File: src/rtl/coord_bcd_formatter_pkg.sv
// display_pkg: shared types and constants for the coordinate BCD formatter.
`default_nettype none

package display_pkg;

  typedef enum logic [1:0] {
    ST_IDLE  = 2'd0,
    ST_SHIFT = 2'd1,
    ST_DONE  = 2'd2
  } fmt_state_t;

  localparam int         BCD_DIGITS = 4;
  localparam logic [3:0] BLANK_ZERO = 4'b1110;

  function automatic logic [3:0] add3(input logic [3:0] digit);
    return (digit >= 4'd5) ? digit + 4'd3 : digit;
  endfunction

endpackage

`default_nettype wire

File: src/rtl/coord_bcd_formatter_if.sv
// coord_bcd_formatter_if: value inputs, start request and formatted BCD outputs.
`default_nettype none

interface coord_bcd_formatter_if #(
  parameter int WIDTH = 10
);
  logic [WIDTH-1:0] val_a;
  logic [WIDTH-1:0] val_b;
  logic             start;
  logic [15:0]      bcd_a;
  logic [15:0]      bcd_b;
  logic [7:0]       blank;
  logic             busy;
  logic             done;

  modport master (
    output val_a, val_b, start,
    input  bcd_a, bcd_b, blank, busy, done
  );

  modport slave (
    input  val_a, val_b, start,
    output bcd_a, bcd_b, blank, busy, done
  );
endinterface

`default_nettype wire

File: src/rtl/coord_bcd_formatter_dabble_lane.sv
// dabble_lane: one double-dabble lane (binary shifter + 4-digit BCD accumulator)
// with a leading-zero blank mask derived from the accumulator.
`default_nettype none

module dabble_lane
  import display_pkg::*;
#(
  parameter int WIDTH = 10
) (
  input  logic             clk,
  input  logic             reset,
  input  logic             load_i,
  input  logic             step_i,
  input  logic [WIDTH-1:0] val_i,
  output logic [15:0]      acc_o,
  output logic [3:0]       blank_o
);

  logic [WIDTH-1:0]    bin_q, bin_d;
  logic [15:0]         acc_q, acc_d;
  logic [15:0]         adj;
  logic [16+WIDTH-1:0] shifted;
  logic                hi_zero;

  generate
    for (genvar i = 0; i < BCD_DIGITS; i++) begin : g_digit
      assign adj[4*i +: 4] = add3(acc_q[4*i +: 4]);
    end
  endgenerate

  assign shifted = {adj, bin_q} << 1;

  always_comb begin
    bin_d = bin_q;
    acc_d = acc_q;
    if (load_i) begin
      bin_d = val_i;
      acc_d = '0;
    end else if (step_i) begin
      bin_d = shifted[WIDTH-1:0];
      acc_d = shifted[16+WIDTH-1:WIDTH];
    end
  end

  always_ff @(posedge clk or posedge reset) begin
    if (reset) begin
      bin_q <= '0;
      acc_q <= '0;
    end else begin
      bin_q <= bin_d;
      acc_q <= acc_d;
    end
  end

  // Walk down from the top digit; a digit blanks only while everything above is zero.
  always_comb begin
    blank_o = '0;
    hi_zero = 1'b1;
    for (int i = BCD_DIGITS - 1; i >= 1; i--) begin
      hi_zero    = hi_zero & (acc_q[4*i +: 4] == 4'd0);
      blank_o[i] = hi_zero;
    end
  end

  assign acc_o = acc_q;

endmodule

`default_nettype wire

File: src/rtl/coord_bcd_formatter.sv
// coord_bcd_formatter: converts two binary values to packed BCD with leading-zero
// blanking, on request or on a periodic refresh tick; outputs hold between conversions.
`default_nettype none

module coord_bcd_formatter
  import display_pkg::*;
#(
  parameter int WIDTH          = 10,
  parameter int REFRESH_CYCLES = 1_000_000
) (
  input  logic                 clk,
  input  logic                 reset,
  coord_bcd_formatter_if.slave bus
);

  localparam int CNT_W = 4;

  fmt_state_t       state_q;
  logic [CNT_W-1:0] cnt_q;
  logic [15:0]      bcd_a_q, bcd_b_q;
  logic [7:0]       blank_q;
  logic             busy_q, done_q;

  logic        tick;
  logic        go;
  logic        lane_load, lane_step;
  logic [15:0] acc_a, acc_b;
  logic [3:0]  blank_a, blank_b;

  generate
    if (REFRESH_CYCLES > 0) begin : g_refresh
      localparam int               REF_W    = (REFRESH_CYCLES > 1) ? $clog2(REFRESH_CYCLES) : 1;
      localparam logic [REF_W-1:0] REF_LAST = REF_W'(REFRESH_CYCLES - 1);
      logic [REF_W-1:0] ref_q;

      assign tick = (ref_q == REF_LAST);

      always_ff @(posedge clk or posedge reset) begin
        if (reset) ref_q <= '0;
        else       ref_q <= tick ? '0 : ref_q + 1'b1;
      end
    end else begin : g_no_refresh
      assign tick = 1'b0;
    end
  endgenerate

  // go is only acted on in IDLE, so requests during a conversion are simply lost.
  assign go        = bus.start | tick;
  assign lane_load = (state_q == ST_IDLE) && go;
  assign lane_step = (state_q == ST_SHIFT);

  dabble_lane #(.WIDTH(WIDTH)) u_lane_a (
    .clk     (clk),
    .reset   (reset),
    .load_i  (lane_load),
    .step_i  (lane_step),
    .val_i   (bus.val_a),
    .acc_o   (acc_a),
    .blank_o (blank_a)
  );

  dabble_lane #(.WIDTH(WIDTH)) u_lane_b (
    .clk     (clk),
    .reset   (reset),
    .load_i  (lane_load),
    .step_i  (lane_step),
    .val_i   (bus.val_b),
    .acc_o   (acc_b),
    .blank_o (blank_b)
  );

  always_ff @(posedge clk or posedge reset) begin
    if (reset) begin
      state_q <= ST_IDLE;
      cnt_q   <= '0;
      bcd_a_q <= '0;
      bcd_b_q <= '0;
      blank_q <= {BLANK_ZERO, BLANK_ZERO};
      busy_q  <= 1'b0;
      done_q  <= 1'b0;
    end else begin
      done_q <= 1'b0;
      // Lags the state by one edge so busy covers the cycle after done lands.
      busy_q <= (state_q != ST_IDLE);
      case (state_q)
        ST_IDLE: begin
          if (go) begin
            cnt_q   <= CNT_W'(WIDTH - 1);
            state_q <= ST_SHIFT;
          end
        end
        ST_SHIFT: begin
          if (cnt_q == '0) state_q <= ST_DONE;
          else             cnt_q   <= cnt_q - 1'b1;
        end
        ST_DONE: begin
          bcd_a_q <= acc_a;
          bcd_b_q <= acc_b;
          blank_q <= {blank_a, blank_b};
          done_q  <= 1'b1;
          state_q <= ST_IDLE;
        end
        default: state_q <= ST_IDLE;
      endcase
    end
  end

  assign bus.bcd_a = bcd_a_q;
  assign bus.bcd_b = bcd_b_q;
  assign bus.blank = blank_q;
  assign bus.busy  = busy_q;
  assign bus.done  = done_q;

endmodule

`default_nettype wire

File: src/flat_wrapper.sv
// flat-port wrapper written by rule: the top's interface ports become plain ports
module coord_bcd_formatter_flat import display_pkg::*;
#(
  parameter int WIDTH          = 10,
  parameter int REFRESH_CYCLES = 1_000_000
)
  (clk, reset, bus_val_a, bus_val_b, bus_start, bus_bcd_a, bus_bcd_b, bus_blank, bus_busy, bus_done);
  coord_bcd_formatter_if #(.WIDTH(WIDTH)) bus_i ();
  input  logic clk;
  input  logic reset;
  input wire logic [$bits(bus_i.val_a)-1:0] bus_val_a;
  input wire logic [$bits(bus_i.val_b)-1:0] bus_val_b;
  input wire logic [$bits(bus_i.start)-1:0] bus_start;
  output wire logic [$bits(bus_i.bcd_a)-1:0] bus_bcd_a;
  output wire logic [$bits(bus_i.bcd_b)-1:0] bus_bcd_b;
  output wire logic [$bits(bus_i.blank)-1:0] bus_blank;
  output wire logic [$bits(bus_i.busy)-1:0] bus_busy;
  output wire logic [$bits(bus_i.done)-1:0] bus_done;
  assign bus_i.val_a = bus_val_a;
  assign bus_i.val_b = bus_val_b;
  assign bus_i.start = bus_start;
  assign bus_bcd_a = bus_i.bcd_a;
  assign bus_bcd_b = bus_i.bcd_b;
  assign bus_blank = bus_i.blank;
  assign bus_busy = bus_i.busy;
  assign bus_done = bus_i.done;
  coord_bcd_formatter #(.WIDTH(WIDTH), .REFRESH_CYCLES(REFRESH_CYCLES)) u_core (.clk(clk), .reset(reset), .bus(bus_i));
endmodule
File: config.mk
export PLATFORM = asap7
export DESIGN_NAME = coord_bcd_formatter_flat
export DESIGN_NICKNAME = d
export VERILOG_FILES = /design/src/rtl/coord_bcd_formatter_pkg.sv /design/src/rtl/coord_bcd_formatter_if.sv /design/src/rtl/coord_bcd_formatter_dabble_lane.sv /design/src/rtl/coord_bcd_formatter.sv /design/src/flat_wrapper.sv
export SDC_FILE = /design/constraint.sdc
export NUM_CORES = 1
export LEC_CHECK = 0
export ABC_AREA = 1
export BUFFER_PORTS_ARGS = -buffer_cell BUFx3_ASAP7_75t_R
export CORE_MARGIN = 1
export CORE_UTILIZATION = 39
export CORNER = TC
export CTS_CLUSTER_SIZE = 28
export DETAILED_ROUTE_END_ITERATION = 8
export GPL_TIMING_DRIVEN = 0
export PLACE_DENSITY = 0.61
export SLEW_MARGIN = 15
export SYNTH_ARGS = -nofsm -noshare
export SYNTH_HDL_FRONTEND = slang
export SYNTH_SLANG_ARGS = --single-unit
File: constraint.sdc
# times in ps, capacitances in fF
create_clock -name clk -period 1100 [get_ports clk]
set_input_delay 110 -clock clk [delete_from_list [all_inputs] [get_ports clk]]
set_output_delay 110 -clock clk [all_outputs]
set_load 2 [all_outputs]
==> flow_metrics.tcl, run 1 <==
set metrics [dict create \
    grt.busiest_layer "M2" \
    ys_seq_area_share_pct 50.38 \
    core_um2 222.9 \
    fin_ws_ps 735.8 \
    instances_no_fill 958 \
    synthTopCellsByArea "DFFASRHQNx1 50%, AO21x1 7.8%, NOR2x1 6.7%, INVx1 6.0%, NAND2x1 5.9%" \
    overflow 0 \
    ys_warn_count 1 \
    p_switching_uw 257.6 \
    insertion_delay_ps 83 \
    dr.pass1.iters 3 \
    internal_power_uw 413.3 \
    rr_worst_depth 7 \
    ctsResizeCount 0 \
    drt_iter0_markers 119 \
    grt_max_degree 52 \
    hold_violations 0 \
    clockPowerShare_pct 21.3 \
    tightest_slew_ps 124.2 \
    critPathKind "reg -> reg" \
    gr-usage-m2_pct 17.03 \
    place.gp.congestion 0.5543 \
    postCtsSetupBuffers 0 \
    synthArstFlopShare_pct 100.0 \
    ir_drop_mv 1.571 \
    clk_pin_slew_ps 14 \
    fin_skew_ps 4.839 \
    r2r_slack_ps 736 \
    drv_slew 0 \
    regToRegStartpoint "u_core.state_q[0]$_DFFE_PP0P_" \
    gr-usage-m4_pct 2.470 \
    clockBufferDepth 2 \
    grt_pass1_wl_um 2629 \
    min_period_ps 364.2 \
    cp.required_ps 1161 \
    pwr_density_cell_nw_per_um2 6172 \
    htreeDepth 4 \
    syn_area_um2 88.79 \
    switching_share_pct 38.40 \
    timing.setup.tns_ps 0 \
    fin_crit_sh_pct 33.11 \
    synth.avg_cell_area_um2 0.1401 \
    synth.most_common_cell "INVx1" \
    synthFlopType "DFFASRHQNx1" \
    yosys.area.top_type_share_pct 50.38 \
    utilization_pct 48.77 \
    cts_tree "done" \
    num_vias 5812 \
    cts_sinks 118 \
    setup_violations 0 \
    die-area_um2 292.0 \
    gr-usage-m3_pct 13.64 \
    drc 0 \
    rsz0062_at_grt "no" \
    path_max_fanout 10 \
    area_delta_synth_final_pct 22.45 \
    cts_buffers 17 \
    num-nets-final 858 \
    end_kind "flip-flop" \
    drive_above_1_share_pct 20.99 \
    yosys.cell_types.count 32 \
    relSlewSlack_pct 61.19 \
    synth_commonest_cells "121 x INVx1, 118 x DFFASRHQNx1, 79 x AO21x1, 68 x NOR2x1, 60 x NAND2x1" \
    syn-instance-count 634 \
    yosys.area.top_type "DFFASRHQNx1" \
    wire_per_inst_um 1.677 \
    ant_nets 0 \
    hold_buffers 0 \
    cap_violations 0 \
    critPathLaunchType "flip-flop" \
    dpl.hpwl_um 1172 \
    numPortBuffers 62 \
    hp-class "in -> async" \
    grt_pass1_vias 5346 \
    seqPwrFrac_pct 33.4 \
    start_util_pct 39.83 \
    power.leakage_uw 0.07327 \
    status "finished, final reports clean" \
    comb_power_share_pct 45.3 \
    fillers 1233 \
    num_antenna_cells 0 \
    die_h_um 17.09 \
    grt_usage_pct 7.117 \
    ios 65 \
    routed_via_density 6.067 \
    crit_arrival_ps 425 \
    die_width_um 17.09 \
    num_rows 55 \
    synth-seq-cells 118 \
    max_freq_mhz 2746 \
    cts_root_buf "BUFx4" \
    dp_slack_ps 737.8 \
    routed_wl_um 1607 \
    r2r_end "u_core.u_lane_a.acc_o[15]$_DFFE_PP0P_" \
    placed_cells 926 \
]
==> critical path, cell delays in order (launching register included) <==
cell	delay (ps)
DFFASRHQNx1	78
INVx1	25
NAND2x1	44
INVx2	36
AOI21x1	70
INVx4	32
BUFx6f	33
OAI21x1	15
==> registers in the layout, summed over array words and instances (netlist names), 4 cells and up <==
register	flops
u_core.g_refresh.ref_q	20
u_core.bus.bcd_a	16
u_core.bus.bcd_b	16
u_core.u_lane_a.acc_o	16
u_core.u_lane_b.acc_o	16
u_core.u_lane_a.bin_q	10
u_core.u_lane_b.bin_q	10
u_core.bus.blank	6
u_core.cnt_q	4
==> layer usage <==
metal	wire (um)	vias to the layer above	part of all wire [%]
M7	0	-	0
M6	0	0	0
M5	35	0	2.2
M4	118	43	7.3
M3	770	247	48
M2	683	3251	43
M1	-	2271	-
==> how the worst max path moves through the flow <==
stage / startpoint / slack [ps] / endpoint / cells after the start
after floorplan: reset / 532 / u_core.bus.blank[1]$_DFFE_PP1P_ / 1
after global placement: reset / 390 / u_core.bus.blank[5]$_DFFE_PP1P_ / 2
after detailed placement: u_core.state_q[0]$_DFFE_PP0P_ / 738 / u_core.u_lane_b.acc_o[6]$_DFFE_PP0P_ / 7
after CTS: u_core.state_q[0]$_DFFE_PP0P_ / 740 / u_core.u_lane_b.acc_o[6]$_DFFE_PP0P_ / 7
after global routing: u_core.state_q[0]$_DFFE_PP0P_ / 723 / u_core.u_lane_a.acc_o[15]$_DFFE_PP0P_ / 7
final: u_core.state_q[0]$_DFFE_PP0P_ / 736 / u_core.u_lane_a.acc_o[15]$_DFFE_PP0P_ / 7
==> power by group through the flow <==
stage	registers (uW)	clock network (uW)	logic, uW
after floorplan	222	0	246
after global placement	227	0	303
after detailed placement	227	0	305
after global routing	227	149	322
after CTS	224	144	306
final	224	143	304
==> placed cells by master, fill, tap and decap left out, types with 2 or more instances in the layout <==
cell	instances
TIELOx1	2
OA211x2	8
INVx4	2
AO22x1	2
AOI21x1	21
BUFx2	19
OR3x1	16
OAI21x1	41
BUFx24	2
XOR2x2	15
BUFx3	64
TIEHIx1	118
AO21x1	79
BUFx10	20
NOR2x1	68
NOR3x1	2
OR2x2	2
BUFx8	2
INVx1	120
AND2x2	19
NAND3x1	2
OAI22x1	4
BUFx6f	2
DFFASRHQNx1	118
NAND2x2	3
NOR2x2	3
INVx3	4
NAND2x1	60
INVx2	2
OA21x2	8
AND3x1	12
OR5x1	2
==> cell families after synthesis <==
family / count (synthesis) / synth area share, %
compound gates: 164 / 19.05
xor+xnor: 16 / 2.890
buf+inv: 143 / 7.947
flops: 118 / 50.38
other cells: 2 / 0.09852
simple gates: 191 / 19.64
==> stage by stage <==
stage	total power, uW	cell area [um^2]	hold slack (ps)
after floorplan	468.0	93.95	54.52
after global placement	529.8	102.6	56.31
after detailed placement	532.1	103.5	56.74
after CTS	674.8	108.7	34.62
after global routing	697.9	108.7	34.14
final	671.0	108.7	35.77
==> area by class of cell <==
class                   count  area (um^2)  share of cell area, %
tie cells                 120        5.249                  4.828
clock inverters             5       0.3937                 0.3621
multi-input cells         371        36.92                  33.95
repair buffers             64        6.299                  5.793
inverters                 124        5.540                  5.096
flip-flops and latches    118        44.73                  41.14
clock buffers              27        4.826                  4.439
plain buffers              19        1.560                  1.435
well taps                 110        3.208                  2.950
(Power assumes the default switching activity.)
==> inputs of run 2 (changes only) <==
--- a/config.mk
+++ b/config.mk
@@ -13,7 +13,7 @@
 export CTS_CLUSTER_SIZE = 28
 export DETAILED_ROUTE_END_ITERATION = 8
 export GPL_TIMING_DRIVEN = 0
-export PLACE_DENSITY = 0.61
+export PLACE_DENSITY = 0.63
 export SLEW_MARGIN = 15
 export SYNTH_ARGS = -nofsm -noshare
 export SYNTH_HDL_FRONTEND = slang
==> constraint.sdc (replaced) <==
# times in ps, capacitances in fF
create_clock -name clk -period 300 [get_ports clk]
set_input_delay 30 -clock clk [delete_from_list [all_inputs] [get_ports clk]]
set_output_delay 30 -clock clk [all_outputs]
set_load 2 [all_outputs]
==> flow_metrics.tcl, run 2 (same netlist as run 1, synthesis figures left out) <==
set metrics [dict create \
    placed_cells 926 \
    drive_above_1_share_pct 27.05 \
    rsz0062_at_grt "yes" \
    dr.pass1.iters 4 \
    start_util_pct 39.83 \
    grt_usage_pct 7.367 \
    grt_pass1_wl_um 2761 \
    ant_nets 0 \
    comb_power_share_pct 46.9 \
    drt_iter0_markers 113 \
    total_power_uw 2477 \
    fin_skew_ps 5.623 \
    path_max_fanout 10 \
    tightest_slew_ps 127.9 \
    cpPeakStageDelay_ps 72 \
    num_rows 55 \
    cap_violations 0 \
    fin_crit_sh_pct 96.70 \
    routed_via_density 5.926 \
    drc 0 \
    path_cells "NOR2x2, NAND2x2, NOR2x2, NAND2x1, OAI21x1, AOI21x1, BUFx6f, INVx4, BUFx6f, OAI21x1" \
    min_period_ps 290.1 \
    timing.setup.tns_ps 0 \
    critPathKind "reg -> reg" \
    status "finished, final reports clean" \
    instances_no_fill 1023 \
    area_delta_synth_final_pct 28.23 \
    numPortBuffers 62 \
    cts_root_buf "BUFx4" \
    pwr_density_cell_nw_per_um2 21750 \
    ir_drop_mv 6.582 \
    grt_max_degree 47 \
    core_um2 222.9 \
    routed_wl_um 1664 \
    final_common_cell "INVx1" \
    power.leakage_uw 0.07888 \
    crit_arrival_ps 351 \
    num_vias 6062 \
    dpl.hpwl_um 1178 \
    clockPowerShare_pct 20.1 \
    insertion_delay_ps 83 \
    cts_tree "done" \
    utilization_pct 51.07 \
    top_register "u_core.g_refresh.ref_q" \
    largest_reg_flops 20 \
    final_cell_mix "120 x INVx1, 118 x DFFASRHQNx1, 118 x TIEHIx1" \
    die_h_um 17.09 \
    ios 65 \
    setup_violations 0 \
    switching_share_pct 39.45 \
    die_width_um 17.09 \
    internal_power_uw 1499 \
    cp.required_ps 360 \
    wire_per_inst_um 1.627 \
    grt_pass1_vias 5746 \
    clockBufferDepth 2 \
    hold_violations 0 \
    hp-class "in -> reg" \
    drv_slew 0 \
    cts_buffers 17 \
    num_antenna_cells 0 \
    die-area_um2 292.0 \
    relSlewSlack_pct 60.04 \
    place.gp.congestion 0.5578 \
    max_freq_mhz 3447 \
    num-nets-final 923 \
    cts_sinks 118 \
    clk_pin_slew_ps 15 \
    slowest_stage "DFFASRHQNx1" \
    seqPwrFrac_pct 33.0 \
    end_kind "flip-flop" \
    critPathLaunchType "flip-flop" \
    overflow 0 \
    htreeDepth 4 \
    p_switching_uw 977.0 \
]
## run 2: metal layers
layer  routed length [um]  global-route usage, %  vias up  part of all wire [%]
M1                      -                      -     2400                     -
M2                    676                  17.26     3370                    41
M3                    840                  14.79      252                    50
M4                    112                  2.183       40                   6.7
M5                     34                  1.880        0                   2.0
M6                      0                      0        0                     0
M7                      0                      0        -                     0
## run 2: per-stage QoR
stage	area (um^2)	hold slack, ps	worst slack [ps]
finish	113.9	3.074	9.898
CTS	113.2	0.6198	-6.926
detailed placement	103.5	53.45	-63.50
global route	113.9	0.7931	-2.258
floorplan	94.10	36.57	-3.590
global placement	102.7	53.35	-62.13
## run 2: path summary, 6_finish.rpt
check,start,endpoint,slack [ps],cells after the start
min in group asynchronous,reset,u_core.g_refresh.ref_q[15]$_DFF_PP0_,17,5
max in group asynchronous,reset,u_core.bus.blank[5]$_DFFE_PP1P_,154,6
max,u_core.g_refresh.ref_q[4]$_DFF_PP0_,u_core.u_lane_a.acc_o[10]$_DFFE_PP0P_,10,10
max reg2reg,u_core.g_refresh.ref_q[4]$_DFF_PP0_,u_core.u_lane_a.acc_o[10]$_DFFE_PP0P_,10,10
min reg2reg,u_core.u_lane_b.bin_q[1]$_DFFE_PP0P_,u_core.u_lane_b.bin_q[1]$_DFFE_PP0P_,56,1
min,bus_val_a[9],u_core.u_lane_a.bin_q[9]$_DFFE_PP0P_,3,5
## run 2: critical path: cells and delay by family (launching register included)
kind	cells	cell delay, ps
buffers and inverters	3	64
and+or+nand+nor	4	81
DFF	1	72
AOI/OAI and AO/OA	3	45
## run 2: layout make-up
cell class	instances	area (um^2)
flip-flops and latches	118	44.73
clock buffers	19	3.776
clock inverters	13	1.371
inverters	124	5.540
tie cells	120	5.249
fillers	1155	109.1
well taps	110	3.208
plain buffers	19	1.604
repair buffers	129	11.15
multi-input cells	371	37.22
## run 2: power by group through the flow
stage / Sequential, uW / Clock [uW] / Combinational [uW]
final: 818 / 498 / 1160
after global routing: 831 / 518 / 1230
after CTS: 822 / 503 / 1160
after detailed placement: 830 / 0 / 1120
after global placement: 829 / 0 / 1110
after floorplan: 812 / 0 / 903
## run 2: repair_timing
action	4_1_cts	5_1_grt
endpoints found under the hold margin	64	2
resized for setup	2	3
pin swaps	2	2
gates cloned	0	0
setup buffers	8	4
endpoints found under the setup margin	62	49
hold buffers	51	2
==> inputs of run 3 (changes only) <==
--- a/config.mk
+++ b/config.mk
@@ -13,7 +13,7 @@
 export CTS_CLUSTER_SIZE = 28
 export DETAILED_ROUTE_END_ITERATION = 8
 export GPL_TIMING_DRIVEN = 0
-export PLACE_DENSITY = 0.63
+export PLACE_DENSITY = 0.61
 export SLEW_MARGIN = 15
 export SYNTH_ARGS = -nofsm -noshare
 export SYNTH_HDL_FRONTEND = slang
==> constraint.sdc (replaced) <==
# times in ps, capacitances in fF
create_clock -name clk -period 310 [get_ports clk]
set_input_delay 31 -clock clk [delete_from_list [all_inputs] [get_ports clk]]
set_output_delay 31 -clock clk [all_outputs]
set_load 2 [all_outputs]
==> flow_metrics.tcl, run 3 (same netlist as run 1, synthesis figures left out) <==
set metrics [dict create \
    ir_drop_mv 5.749 \
    status "finished, final reports clean" \
    hp-class "in -> reg" \
    grt_max_degree 46 \
    grt.busiest_layer "M2" \
    insertion_delay_ps 86 \
    top_register "u_core.g_refresh.ref_q" \
    die_h_um 17.09 \
    grt_usage_pct 7.310 \
    path_max_fanout 10 \
    num_vias 6029 \
    fin_ws_ps 15.31 \
    drc 0 \
    cts_root_buf "BUFx4" \
    fillers 1219 \
    ant_nets 0 \
    core_um2 222.9 \
    power.leakage_uw 0.07925 \
    fin_crit_sh_pct 95.06 \
    pwr_density_cell_nw_per_um2 21350 \
    clockBufferDepth 2 \
    dp_slack_ps -51.90 \
    fin_skew_ps 8.398 \
    grt_pass1_wl_um 2734 \
    crit_arrival_ps 358 \
    die-area_um2 292.0 \
    cap_violations 0 \
    critPathKind "reg -> reg" \
    num_antenna_cells 0 \
    largest_reg_flops 20 \
    final_common_cell "INVx1" \
    setup_violations 0 \
    routed_via_density 5.911 \
    place.gp.congestion 0.5567 \
    timing.setup.tns_ps 0 \
    routed_wl_um 1643 \
    num_rows 55 \
    ios 65 \
    htreeDepth 4 \
    start_util_pct 39.83 \
    num-nets-final 921 \
    die_width_um 17.09 \
    cts_tree "done" \
    overflow 0 \
    gr-usage-m2_pct 17.27 \
    clk_pin_slew_ps 14 \
    gr-usage-m3_pct 14.49 \
    numPortBuffers 62 \
    dpl.hpwl_um 1183 \
    tightest_slew_ps 95.11 \
    drt_iter0_markers 133 \
    drv_slew 0 \
    wire_per_inst_um 1.611 \
    area_delta_synth_final_pct 28.18 \
    hold_violations 0 \
    drive_above_1_share_pct 26.48 \
    dr.pass1.iters 3 \
    max_freq_mhz 3393 \
    min_period_ps 294.7 \
    rsz0062_at_grt "no" \
    gr-usage-m4_pct 2.483 \
    critPathLaunchType "flip-flop" \
    relSlewSlack_pct 70.28 \
    cts_buffers 17 \
    cts_sinks 118 \
    grt_pass1_vias 5710 \
    final_cell_mix "120 x INVx1, 118 x DFFASRHQNx1, 118 x TIEHIx1" \
    end_kind "flip-flop" \
    cp.required_ps 373 \
]
run 3: cell types whose count changed in the layout (fill, tap and decap cells not counted), moves of 2 or more:
cell / before / now
BUFx8: 0 / 3
INVx4: 8 / 3
BUFx10: 18 / 21
INVx5: 3 / 1
run 3: stage by stage:
stage,util (%),area (um^2),cells,power (uW),hold slack (ps)
finish,51.05,113.8,1020,2430,1.313
floorplan,-,93.97,752,1659,37.57
CTS,50.73,113.1,1012,2440,0.2424
global placement,46.02,102.6,924,1878,54.41
detailed placement,46.43,103.5,926,1888,54.10
global route,51.05,113.8,1020,2530,0.4565
run 3: worst paths after layout:
path	endpoint	slack, ps	startpoint	cells after the start
worst max-delay path	u_core.u_lane_a.bin_q[4]$_DFFE_PP0P_	15	u_core.g_refresh.ref_q[0]$_DFF_PP0_	9
worst min register to register	u_core.u_lane_b.acc_o[6]$_DFFE_PP0P_	56	u_core.u_lane_b.acc_o[6]$_DFFE_PP0P_	1
max in group asynchronous	u_core.bus.blank[6]$_DFFE_PP1P_	167	reset	6
min in group asynchronous	u_core.g_refresh.ref_q[1]$_DFF_PP0_	16	reset	5
worst min-delay path	u_core.u_lane_a.bin_q[3]$_DFFE_PP0P_	1	bus_val_a[3]	5
worst max register to register	u_core.u_lane_a.bin_q[4]$_DFFE_PP0P_	15	u_core.g_refresh.ref_q[0]$_DFF_PP0_	9
run 3: area by class of cell:
cell class / count / area [um^2] / area share (%)
multi-input combinational: 371 / 36.97 / 32.49
clock inverter: 4 / 0.3353 / 0.2946
inverter: 124 / 5.540 / 4.868
sequential: 118 / 44.73 / 39.30
buffer: 19 / 1.618 / 1.422
timing repair buffer: 127 / 11.10 / 9.749
tie: 120 / 5.249 / 4.612
clock buffer: 27 / 5.059 / 4.445
tap: 110 / 3.208 / 2.818
run 3: worst max-delay path, stage by stage (launching register included):
cell         delay, ps
DFFASRHQNx1         71
NOR2x2              26
NAND2x2             23
NOR2x2              20
NAND3x1             27
AOI21x1             28
BUFx4f              36
NAND2x1             17
NAND2x1             11
NAND2x1             11
run 3: repair_timing:
| action | CTS | global route |
|---|---|---|
| pin swaps | 1 | 0 |
| cloned | 0 | 0 |
| setup endpoints to repair | 50 | 52 |
| hold buffers | 47 | 6 |
| gates resized for setup | 0 | 4 |
| setup buffers | 8 | 2 |
| hold endpoints to repair | 55 | 6 |
run 3: layer usage:
layer  wire [um]  share of wire [%]  vias to the layer above
M2           693                 42                     3335
M1             -                  -                     2396
M5            34                2.1                        0
M3           795                 48                      259
M4           120                7.3                       39
M6             0                  0                        0
M7             0                  0                        -
run 3: power by group:
group	total, uW	internal [uW]	switching, uW
clock	522	336	186
combinational	1120	522	594
sequential	792	653	138
total	2430	1510	918
